`src/rtl/writeback_stage.sv`:
```
`default_nettype none
// ============================================================================
// Module      : writeback_stage
// Description : Final pipeline stage. Accepts retiring instructions from
//               execute over a valid/ready handshake and drives the write port
//               of the 16x32 register bank. Loads wait for the data-memory
//               acknowledge, extract and extend the addressed byte, halfword
//               or word, and are aborted after a bounded number of wait
//               cycles. Committed register writes are counted.
// Revision    : 1.0 - initial release
// ============================================================================
module writeback_stage #(
  parameter int MEM_TIMEOUT = 16,  // max cycles in WAIT_MEM before abort (>=2)
  parameter int CNT_W       = 32   // width of retire_cnt
) (
  input  logic             clk,
  input  logic             rst,
  // execute-side handshake and instruction fields
  input  logic             ex_valid,
  output logic             ex_ready,
  input  logic             ex_we,
  input  logic [3:0]       ex_wc,
  input  logic [31:0]      ex_result,
  input  logic             ex_load,
  input  logic [1:0]       ex_lsz,
  input  logic [1:0]       ex_loff,
  input  logic             ex_lsgn,
  // data-memory load return
  input  logic             mem_ack,
  input  logic [31:0]      mem_rdata,
  // register bank write port
  output logic [3:0]       wc,
  output logic [31:0]      wpc,
  output logic             w_rb,
  // status
  output logic             err,
  output logic [CNT_W-1:0] retire_cnt
);

  // --------------------------------------------------------------------------
  // Constants
  // --------------------------------------------------------------------------
  localparam logic [1:0] IDLE     = 2'd0;
  localparam logic [1:0] WAIT_MEM = 2'd1;
  localparam logic [1:0] COMMIT   = 2'd2;

  localparam logic [1:0] LSZ_HALF = 2'b01;
  localparam logic [1:0] LSZ_BYTE = 2'b10;

  localparam int              TMO_W    = $clog2(MEM_TIMEOUT);
  localparam logic [TMO_W-1:0] TMO_LAST = TMO_W'(MEM_TIMEOUT - 1);

  // --------------------------------------------------------------------------
  // State and datapath registers
  // --------------------------------------------------------------------------
  logic [1:0]       state;
  logic [1:0]       state_nxt;
  logic [TMO_W-1:0] tmo_cnt;

  // Fields of the instruction in flight. The load flag itself is not kept:
  // being in WAIT_MEM is what records that a load is pending, and the ALU
  // result is written straight into wpc at accept time.
  logic             lat_we;
  logic [3:0]       lat_wc;
  logic [1:0]       lat_lsz;
  logic [1:0]       lat_loff;
  logic             lat_lsgn;

  // --------------------------------------------------------------------------
  // Combinational helpers
  // --------------------------------------------------------------------------
  logic        accept;
  logic        tmo_hit;
  logic [15:0] half_lane;
  logic [7:0]  byte_lane;
  logic [31:0] load_data;

  assign accept  = ex_valid & ex_ready;
  assign tmo_hit = (state == WAIT_MEM) & ~mem_ack & (tmo_cnt == TMO_LAST);

  // Select the addressed lane and extend it to 32 bits; sizes 00 and 11 are words
  always_comb begin
    half_lane = lat_loff[1] ? mem_rdata[31:16] : mem_rdata[15:0];
    case (lat_loff)
      2'd0:    byte_lane = mem_rdata[7:0];
      2'd1:    byte_lane = mem_rdata[15:8];
      2'd2:    byte_lane = mem_rdata[23:16];
      default: byte_lane = mem_rdata[31:24];
    endcase
    case (lat_lsz)
      LSZ_HALF: load_data = {{16{lat_lsgn & half_lane[15]}}, half_lane};
      LSZ_BYTE: load_data = {{24{lat_lsgn & byte_lane[7]}}, byte_lane};
      default:  load_data = mem_rdata;
    endcase
  end

  // --------------------------------------------------------------------------
  // FSM: state register
  // --------------------------------------------------------------------------
  // Async reset returns to IDLE at once, dropping any pending load or commit
  always_ff @(posedge clk or posedge rst) begin
    if (rst) begin
      state <= IDLE;
    end else begin
      state <= state_nxt;
    end
  end

  // --------------------------------------------------------------------------
  // FSM: next-state logic
  // --------------------------------------------------------------------------
  // IDLE and COMMIT both accept; WAIT_MEM resolves on ack (which beats timeout)
  always_comb begin
    state_nxt = IDLE;
    case (state)
      IDLE, COMMIT: begin
        if (accept) begin
          if (ex_load)    state_nxt = WAIT_MEM;
          else if (ex_we) state_nxt = COMMIT;
          else            state_nxt = IDLE;
        end else begin
          state_nxt = IDLE;
        end
      end
      WAIT_MEM: begin
        if (mem_ack)      state_nxt = lat_we ? COMMIT : IDLE;
        else if (tmo_hit) state_nxt = IDLE;
        else              state_nxt = WAIT_MEM;
      end
      default: state_nxt = IDLE;
    endcase
  end

  // --------------------------------------------------------------------------
  // FSM: output decode
  // --------------------------------------------------------------------------
  // Write enable is a pure decode of the state register, so reset drops it immediately
  always_comb begin
    ex_ready = (state != WAIT_MEM);
    w_rb     = (state == COMMIT);
  end

  // --------------------------------------------------------------------------
  // Datapath
  // --------------------------------------------------------------------------
  // Latch the accepted instruction, load the write port, and run the wait timer
  always_ff @(posedge clk or posedge rst) begin
    if (rst) begin
      lat_we   <= 1'b0;
      lat_wc   <= 4'd0;
      lat_lsz  <= 2'd0;
      lat_loff <= 2'd0;
      lat_lsgn <= 1'b0;
      wc       <= 4'd0;
      wpc      <= 32'd0;
      tmo_cnt  <= '0;
    end else begin
      if (accept) begin
        lat_we   <= ex_we;
        lat_wc   <= ex_wc;
        lat_lsz  <= ex_lsz;
        lat_loff <= ex_loff;
        lat_lsgn <= ex_lsgn;
        tmo_cnt  <= '0;
        // Non-load writes go straight to the port; silent retires leave it alone
        if (!ex_load && ex_we) begin
          wc  <= ex_wc;
          wpc <= ex_result;
        end
      end else if (state == WAIT_MEM) begin
        if (mem_ack) begin
          wc  <= lat_wc;
          wpc <= load_data;
        end else if (!tmo_hit) begin
          tmo_cnt <= tmo_cnt + TMO_W'(1);
        end
      end
    end
  end

  // One-cycle error pulse in the cycle following a timed-out wait
  always_ff @(posedge clk or posedge rst) begin
    if (rst) begin
      err <= 1'b0;
    end else begin
      err <= tmo_hit;
    end
  end

  // Count every cycle the bank is written; wraps naturally
  always_ff @(posedge clk or posedge rst) begin
    if (rst) begin
      retire_cnt <= '0;
    end else if (state == COMMIT) begin
      retire_cnt <= retire_cnt + CNT_W'(1);
    end
  end

endmodule
`default_nettype wire

```
`config.mk`:
```
export PLATFORM = asap7
export DESIGN_NAME = writeback_stage
export DESIGN_NICKNAME = d
export VERILOG_FILES = /design/src/rtl/writeback_stage.sv
export SDC_FILE = /design/constraint.sdc
export NUM_CORES = 1
export LEC_CHECK = 0
export ABC_AREA = 1
export BUFFER_PORTS_ARGS = -buffer_cell BUFx2_ASAP7_75t_R
export CORE_MARGIN = 1
export CORE_UTILIZATION = 56
export CORNER = BC
export CTS_CLUSTER_DIAMETER = 30
export CTS_CLUSTER_SIZE = 20
export DETAILED_ROUTE_END_ITERATION = 10
export GPL_ROUTABILITY_DRIVEN = 1
export PLACE_DENSITY = 0.8
export REMOVE_ABC_BUFFERS = 1
export SYNTH_ARGS = -nofsm -noshare
export SYNTH_HDL_FRONTEND = slang
export SYNTH_SLANG_ARGS = --single-unit
```
`constraint.sdc`:
```
# times in ps, capacitances in fF
create_clock -name clk -period 240 [get_ports clk]
set_input_delay 12 -clock clk [delete_from_list [all_inputs] [get_ports clk]]
set_output_delay 12 -clock clk [all_outputs]
set_load 10 [all_outputs]
```
==> results of run 1 <==
## cells by family (layout without fill, tap and decap cells)
logic type                after synthesis  in the layout  synth area share (%)
xor gates and xnor gates               25             25                  4.91
DFF                                    85             85                  39.5
buffers and inverters                 135            436                  8.93
other                                   1             85                0.0536
and+or+nand+nor                       205            205                  23.6
AOI/OAI and AO/OA                     181            181                  23.0
## worst max-delay path, cell delays in order (launching register included)
cell and delay, ps:
DFFASRHQNx1 54, OAI21x1 21, NOR2x1 14, NAND2x1 18
NAND2x2 13, INVx4 21, BUFx6f 23, AOI21x1 9
BUFx2 16, AOI21x1 7, BUFx2 14
## power groups by stage
stage | Combinational [W] | Sequential, W | Clock, W
final | 0.00126 | 0.000620 | 0.000319
after global placement | 0.00114 | 0.000631 | 0
after detailed placement | 0.00115 | 0.000632 | 0
after global routing | 0.00130 | 0.000626 | 0.000338
after CTS | 0.00124 | 0.000620 | 0.000321
after floorplan | 0.000921 | 0.000637 | 0
## through the flow
step           setup TNS (ps)  instances  setup slack, ps  hold WS [ps]
2_1_floorplan           -5766        692             -140          14.9
3_3_place_gp                0        945             17.5          27.1
3_5_place_dp                0        945             16.2          27.2
4_1_cts                     0       1100             2.92        0.0853
5_1_grt                     0       1105            0.925         0.738
6_report                    0       1105             5.44          1.61
## layout by cell type, fill, tap and decap left out, types with 13 or more instances in the layout
cell	synthesis	final
AND2x2	19	19
AO21x1	72	72
AOI21x1	30	30
BUFx2	12	294
DFFASRHQNx1	85	85
INVx1	101	99
NAND2x1	89	89
NAND2x2	13	13
NOR2x1	59	59
OA21x2	34	34
OAI21x1	37	37
TIEHIx1	1	85
XOR2x2	24	24
## routing by layer
layer | wire, um | global-route usage [%]
M7 | 0 | 0
M6 | 0 | 0
M4 | 250 | 3.68
M3 | 973 | 25.6
M2 | 616 | 27.1
M5 | 69 | 3.78
## final timing paths
check	start	to	slack [ps]	cells after the start
max reg2reg	state[0]	wpc[12]	5	10
min in group asynchronous	rst	retire_cnt[28]	6	4
min	ex_we	lat_we	2	5
max in group asynchronous	rst	wpc[1]	157	5
max	state[0]	wpc[12]	5	10
min reg2reg	tmo_cnt[2]	tmo_cnt[2]	46	1
## state kept, by name (all words and copies together), names as in the netlist
name and cells:
retire_cnt 32, wpc 32, lat_wc 4, tmo_cnt 4, wc 4, lat_loff 2
lat_lsz 2, state 2, err 1, lat_lsgn 1, lat_we 1
## area by class of cell
cell class / instances / share of cell area, %
Multi-Input combinational cell: 411 / 38.0
Sequential cell: 85 / 29.1
Clock inverter: 3 / 0.224
Clock buffer: 13 / 1.19
Timing Repair Buffer: 309 / 21.0
Tie cell: 85 / 3.36
Tap cell: 88 / 2.32
Inverter: 111 / 4.69
## what timing repair did
item                       CTS  global route
resized for setup            0             5
setup buffers                0             2
hold buffers               139             3
setup endpoints to repair    0            19
hold endpoints to repair    78             3
==> out/results.txt, run 1 <==
result of the run = complete, no violations
total CTS buffers = 9
Placement Rows = 44
final-layout fill cell count = 710
# setup viols final = 0
LEAKAGE = 56.3 nW
largest voltage drop on the vdd net = 5.76 mV
Final Critical Period = 235 ps
via count of the first global-routing pass = 6777
Initial Util = 57.0%
latest clock arrival within the worst-skew pair = 49 ps
cells after synthesis = 632
# Max-Cap Violations = 0
Final Max Slew Viols = 0
worst-margin pin slew = 114 ps
final layout net count = 1091
number of synthesized register bits = 85
Post-Synthesis Cell Area = 81.6 sq um
final antenna-violating net count = 0
x dimension of the die = 14.1 um
average detailed-routed wire length per instance = 1.73 um
Final Wtd Congestion = 0.552
routed vias/inst = 6.32
maximum number of pins on one net before global-route repair = 42
HPWL Detailed = 1360 um
number of failing hold endpoints at the final stage = 0
share of synthesized flip-flops with an asynchronous set or reset = 100%
power consumption = 0.00220 W
final worst clock skew = 4.06 ps
kind of critical path = flop to flop
most frequent cell after synthesis = INVx1
die outline height = 14.1 um
first-pass GRT wire length = 3150 um
Critical Path AT = 270 ps
Num Clock Sinks = 85
fraction of the cycle the final worst path needs = 97.7%
PwrDens = 19900 nW/um^2
instance area after placement = 98.3 sq um
Avg Cell Area, Syn = 0.129 sq um
overall via count from detail_route = 6984
area added between synthesis and finish = 35.5%
CTS tree = built
nature of the critical path endpoint = flop
Switching Fraction = 48.2%
area used by sequential logic in the layout = 32.2 sq um
most frequent cells after synthesis = INVx1, NAND2x1, DFFASRHQNx1
io pins = 150
fraction of final layout cells with drive strength greater than 1 = 42.7%
Peak Freq = 4260 MHz
Clock Pin Slew Worst Setup and Hold Paths = 21 ps
part of the power in combinational logic = 57.2%
startpoint type of the worst setup path = flop
fraction of power consumed by the clock network = 14.5%
root buf cell = BUFx4
grt total ovfl = 0
post-synthesis sequential area ratio = 39.5%
Pre-antenna DRT Iters = 4
final design utilization = 77.3%
antenna diode count = 0
net switching power = 0.00106 W
leading post-synthesis cells by cell area = DFFASRHQNx1, NAND2x1, AO21x1
aggregate global-route resource usage = 12.3%
buffer depth of the longest clock path = 2
Critical Path Fanout Max = 18
setup repair after global routing missed its margin = no
total non-filler cell area in the finished layout = 111 sq um
Starting DRT DRC Count = 112
count of H-tree levels built during CTS = 3
Critical Path RT = 276 ps
cell accounting for the most synthesized area = DFFASRHQNx1
number of buffers inserted by port buffering = 149
internal power = 0.00114 W
type of the most critical hold path = input pin to flop
Die ar. = 198 sq um
Max transition margin = 64.3%
number of warnings issued by yosys = 1
number of design rule violations left after detail routing = 0
part of the power in registers = 28.2%
Synth top area share = 39.5%
routed wire length = 1910 um
footprint of the multi-input gates = 42.0 sq um
core footprint = 143 sq um
number of distinct library cell variants in the gate-level netlist after synthesis = 35
flip-flop cell with the highest count after synthesis = DFFASRHQNx1
Note: power is estimated with default switching activity, not from simulation.
==> run 2: changes to the inputs <==
- CELL_PAD_IN_SITES_DETAIL_PLACEMENT: not set -> 1
- CELL_PAD_IN_SITES_GLOBAL_PLACEMENT: not set -> 1
- CORE_UTILIZATION: 56 -> 43
- PLACE_DENSITY: 0.8 -> 0.79
==> out/results.txt, run 2 (same netlist as run 1, synthesis figures left out) <==
overall via count from detail_route = 7087 (+1.5%)
final-layout fill cell count = 1531 (+120%)
# setup viols final = 0 (unchanged)
area added between synthesis and finish = 36.2%
Initial Util = 44.1% (-13 points)
first-pass GRT wire length = 3600 um (+14%)
Peak Freq = 4300 MHz (+0.80%)
# Max-Cap Violations = 0 (unchanged)
PwrDens = 19800 nW/um^2 (-0.53%)
Hold Crit Depth = 5 (unchanged)
Final Wtd Congestion = 0.560 (+1.5%)
Final Max Slew Viols = 0 (unchanged)
worst-margin pin slew = 102 ps (-12.3 ps)
maximum number of pins on one net before global-route repair = 48 (+14%)
final antenna-violating net count = 0 (unchanged)
fraction of the cycle the final worst path needs = 97.0% (-0.77 points)
number of failing hold endpoints at the final stage = 0 (unchanged)
register-to-register setup slack = 7 ps (+2 ps)
root buf cell = BUFx4
Critical Path RT = 275 ps (about the same)
Final Critical Period = 233 ps (-1.86 ps)
net switching power = 0.00107 W (+0.69%)
HPWL Detailed = 1540 um (+13%)
internal power = 0.00113 W (-0.67%)
routed wire length = 2280 um (+19%)
nature of the critical path endpoint = flop
number of design rule violations left after detail routing = 0 (unchanged)
core footprint = 185 sq um (+29%)
Num Clock Sinks = 85 (unchanged)
Worst Hold Path EP = wpc[31]
Critical Path AT = 267 ps (-3 ps)
total CTS buffers = 9 (unchanged)
part of the power in registers = 28.2% (about the same)
Starting DRT DRC Count = 84 (-25%)
CTS tree = built
most common cell after layout, fill and taps aside = BUFx2
most frequent cells in the layout = BUFx2, INVx1, NAND2x1
via count of the first global-routing pass = 7220 (+6.5%)
startpoint type of the worst setup path = flop
Switching Fraction = 48.6% (+0.34 points)
kind of critical path = flop to flop
Die ar. = 249 sq um (+26%)
die outline height = 15.8 um (+12%)
Critical Path Fanout Max = 8 (-10)
fraction of power consumed by the clock network = 13.6% (-0.9 points)
average detailed-routed wire length per instance = 2.04 um (+18%)
count of H-tree levels built during CTS = 3 (unchanged)
io pins = 150 (unchanged)
Critical R2R Capture = wpc[28]
largest voltage drop on the vdd net = 4.09 mV (-29%)
Placement Rows = 50 (+14%)
power consumption = 0.00220 W (about the same)
count of cells along the worst register-to-register path = 11 (+1)
aggregate global-route resource usage = 11.3% (-1.0 points)
grt total ovfl = 0 (unchanged)
source of the worst hold timing path = mem_rdata[31]
part of the power in combinational logic = 58.2% (+1.0 points)
x dimension of the die = 15.8 um (+12%)
Max transition margin = 68.1% (+3.8 points)
fraction of final layout cells with drive strength greater than 1 = 42.7% (+0.071 points)
final design utilization = 60.0% (-17 points)
antenna diode count = 0 (unchanged)
start of the worst register-to-register path = lat_loff[1]
LEAKAGE = 56.7 nW (+0.80%)
Clock Pin Slew Worst Setup and Hold Paths = 20 ps (about the same)
number of buffers inserted by port buffering = 149 (unchanged)
buffer depth of the longest clock path = 2 (unchanged)
final layout net count = 1097 (+0.55%)
routed vias/inst = 6.33 (+0.12%)
Pre-antenna DRT Iters = 4 (unchanged)
type of the most critical hold path = input pin to flop
final worst clock skew = 3.14 ps (-0.923 ps)
hold_ws = 1.60 ps (-0.0178 ps)
registers with the most flip-flops = retire_cnt x32, wpc x32
result of the run = complete, no violations
latest clock arrival within the worst-skew pair = 48 ps (about the same)
[run 2: cell count changes in the layout (fill, tap and decap cells not counted), moves of 2 or more]
cell    delta
BUFx10     -2
BUFx2      -2
BUFx3      +5
BUFx4f     +2
INVx4      -3
[run 2: per-stage QoR]
| stage | cells | setup slack (ps) | TNS, ps | area [sq um] |
|---|---|---|---|---|
| 6_report | 1120 | 7.30 | 0 | 111 |
| 5_1_grt | 1120 | -0.00291 | -0.00291 | 111 |
| 4_1_cts | 1109 | 2.16 | 0 | 110 |
| 3_5_place_dp | 957 | 25.8 | 0 | 98.5 |
| 3_3_place_gp | 957 | 29.3 | 0 | 98.5 |
| 2_1_floorplan | 692 | -140 | -5766 | 83.1 |
[run 2: worst max-delay path by stage]
stage / startpoint / endpoint / slack, ps / cells after the start
floorplan: state[1] / wpc[6] / -140 / 7
CTS: state[1] / wpc[26] / 2 / 11
global route: lat_loff[1] / wpc[28] / -0.003 / 11
detailed placement: state[1] / wpc[16] / 26 / 9
global placement: state[1] / wpc[20] / 29 / 9
finish: lat_loff[1] / wpc[28] / 7 / 11
[run 2: cell type report]
cell class	instances	area (sq um)	share of cell area, %
Clock buffer	11	1.17	1.05
Clock inverter	2	0.146	0.131
Inverter	111	5.18	4.66
Multi-Input combinational cell	411	42.0	37.8
Sequential cell	85	32.2	29.0
Tap cell	100	2.92	2.62
Tie cell	85	3.72	3.35
Timing Repair Buffer	315	23.7	21.4
[run 2: power groups by stage]
stage / sequential (W) / combinational (W) / clock, W
floorplan: 0.000637 / 0.000921 / 0
global placement: 0.000630 / 0.00115 / 0
detailed placement: 0.000632 / 0.00116 / 0
CTS: 0.000620 / 0.00125 / 0.000300
global route: 0.000625 / 0.00132 / 0.000317
finish: 0.000619 / 0.00128 / 0.000298
[run 2: layer usage]
layer | wire [um] | up-vias | global-route usage, %
M2 | 753 | 3832 | 23.1
M7 | 0 | - | 0
M3 | 1200 | 494 | 25.2
M6 | 0 | 0 | 0
M5 | 82 | 0 | 3.12
M4 | 249 | 88 | 3.29
M1 | - | 2673 | -
[run 2: critical path, stage by stage (launching register included)]
cell	delay, ps
DFFASRHQNx1	52
BUFx4f	24
INVx2	9
NAND2x1	10
AOI21x1	10
OAI21x1	14
AOI21x1	22
BUFx4f	25
OAI21x1	9
BUFx2	15
NAND2x1	7
BUFx2	14
[run 2: what timing repair did]
action,in CTS,in global routing
endpoints found under the hold margin,66,3
endpoints found under the setup margin,0,7
hold buffers,139,3
setup buffers,0,7
gates resized for setup,0,6
==> run 3: changes to the inputs <==
- REMOVE_ABC_BUFFERS: 1 -> not set
==> out/results.txt, run 3 (same netlist as run 1, synthesis figures left out) <==
routed vias/inst = 6.19 (-2.2%)
CTS tree = built
result of the run = complete, but fails checks
register-to-register setup slack = -0.03 ps (-7 ps)
M3 wire length = 1230 um (+3.0%)
Final Wtd Congestion = 0.607 (+8.4%)
Pre-antenna DRT Iters = 4 (unchanged)
Critical Path RT = 286 ps (+11 ps)
standard cell with the maximum stage delay on the critical path = DFFASRHQNx1
most common cell after layout, fill and taps aside = BUFx2
delay of the slowest cell on the worst path = 54 ps (about the same)
root buf cell = BUFx4
Initial Util = 44.1% (unchanged)
fraction of the cycle the final worst path needs = 100% (+3.1 points)
non-filler cells in the finished layout = 1128 (+0.71%)
Starting DRT DRC Count = 158 (+88%)
Placement Rows = 50 (unchanged)
Max transition margin = 73.5% (+5.4 points)
Setup WS post-layout = -0.0295 ps (-7.33 ps)
Clock Pin Slew Worst Setup and Hold Paths = 21 ps (about the same)
max layer used = M5
Worst Setup SP = state[0]
# setup viols final = 1 (+1)
count of cells along the worst register-to-register path = 8 (-3)
PwrDens = 20100 nW/um^2 (+1.5%)
fraction of final layout cells with drive strength greater than 1 = 43.2% (+0.45 points)
Final Critical Period = 240 ps (+7.33 ps)
# placed instances = 956 (-0.10%)
startpoint type of the worst setup path = flop
Final Max Slew Viols = 0 (unchanged)
core footprint = 185 sq um (unchanged)
final worst clock skew = 3.50 ps (+0.360 ps)
Critical path destination = wpc[1]
M4 wire length = 205 um (-18%)
Die ar. = 249 sq um (unchanged)
instance area after placement = 98.5 sq um (about the same)
CP cell instances = OAI21x1, BUFx6f, INVx1, BUFx10, AO221x1, OAI21x1, NAND2x1, BUFx2
nature of the critical path endpoint = flop
worst-margin pin slew = 84.7 ps (-17.4 ps)
HPWL Detailed = 1590 um (+3.3%)
number of design rule violations left after detail routing = 0 (unchanged)
x dimension of the die = 15.8 um (unchanged)
Peak Freq = 4170 MHz (-3.1%)
registers with the most flip-flops = retire_cnt x32, wpc x32
Setup Slack @ Placement = 10.7 ps (-15.1 ps)
average detailed-routed wire length per instance = 2.01 um (-1.5%)
violations in the final reports = setup timing
overall via count from detail_route = 6983 (-1.5%)
Critical R2R Capture = wpc[1]
LEAKAGE = 56.9 nW (+0.20%)
total non-filler cell area in the finished layout = 112 sq um (+0.80%)
Num Clock Sinks = 85 (unchanged)
buffer depth of the longest clock path = 2 (unchanged)
type of the most critical hold path = input pin to flop
area added between synthesis and finish = 37.3%
number of buffers inserted by port buffering = 149 (unchanged)
setup repair after global routing missed its margin = yes
largest voltage drop on the vdd net = 4.85 mV (+18%)
length of routed wiring on M2 = 714 um (-5.2%)
power consumption = 0.00225 W (+2.4%)
total CTS buffers = 9 (unchanged)
die outline height = 15.8 um (unchanged)
# Max-Cap Violations = 0 (unchanged)
io pins = 150 (unchanged)
start of the worst register-to-register path = state[0]
count of H-tree levels built during CTS = 3 (unchanged)
maximum number of pins on one net before global-route repair = 48 (unchanged)
most frequent cells in the layout = BUFx2, INVx1, NAND2x1
latest clock arrival within the worst-skew pair = 49 ps (about the same)
antenna diode count = 0 (unchanged)
via count of the first global-routing pass = 7266 (+0.64%)
routed wire length = 2260 um (-0.79%)
aggregate global-route resource usage = 11.3% (about the same)
Top cell by count, worst path = OAI21x1
Critical Path AT = 286 ps (+19 ps)
grt total ovfl = 0 (unchanged)
final design utilization = 60.5% (+0.48 points)
number of failing hold endpoints at the final stage = 0 (unchanged)
first-pass GRT wire length = 3560 um (-1.1%)
final-layout fill cell count = 1529 (-0.13%)
Critical Path Fanout Max = 47 (+39)
kind of critical path = flop to flop
final layout net count = 1102 (+0.46%)
final antenna-violating net count = 0 (unchanged)
==> run 3: repair_timing <==
item                                    in CTS  in global routing
endpoints found under the setup margin       0                 27
hold endpoints to repair                    68                  7
hold buffers                               150                  3
resized for setup                            0                  2
setup buffers                                0                  3
==> run 3: metrics by stage <==
| step | TNS, ps | hold slack (ps) |
|---|---|---|
| after floorplan | 0 | 14.9 |
| after global placement | 0 | 27.0 |
| after detailed placement | 0 | 27.3 |
| after CTS | 0 | 0.129 |
| after global routing | -1.97 | 0.969 |
| final | -0.0295 | 3.01 |
==> run 3: layout make-up <==
cell class / instances / area (sq um) / area share [%]
Sequential cell: 85 / 32.2 / 28.8
Tap cell: 100 / 2.92 / 2.60
Clock inverter: 5 / 0.700 / 0.625
Timing Repair Buffer: 320 / 23.9 / 21.4
Tie cell: 85 / 3.72 / 3.32
Clock buffer: 11 / 1.33 / 1.18
Inverter: 111 / 5.15 / 4.59
Multi-Input combinational cell: 411 / 42.0 / 37.5
==> run 3: worst min-delay path by stage <==
| stage | cells past startpoint | to | from |
|---|---|---|---|
| after floorplan | 1 | lat_loff[0] | ex_loff[0] |
| final | 5 | wpc[31] | mem_rdata[31] |
| after CTS | 5 | wpc[30] | mem_rdata[30] |
| after global placement | 2 | lat_loff[0] | ex_loff[0] |
| after detailed placement | 2 | lat_loff[1] | ex_loff[1] |
| after global routing | 5 | lat_we | ex_valid |
==> run 3: per-layer routing <==
layer	global-route usage, %	vias to the layer above
M1	-	2686
M2	21.5	3772
M3	26.0	410
M4	3.08	115
M5	4.03	0
M6	0	0
M7	0	-
==> run 3: critical path: cells and delay by family, from the launching register on <==
kind                   cells  cell delay (ps)
AO/OA/AOI/OAI              3               64
buffers and inverters      4               84
flip-flops                 1               54
AND/OR/NAND/NOR            1                7
==> run 3: report_power, final <==
part           switching [W]  internal, W
registers          0.0000622     0.000559
logic               0.000823     0.000441
clock network       0.000209     0.000152
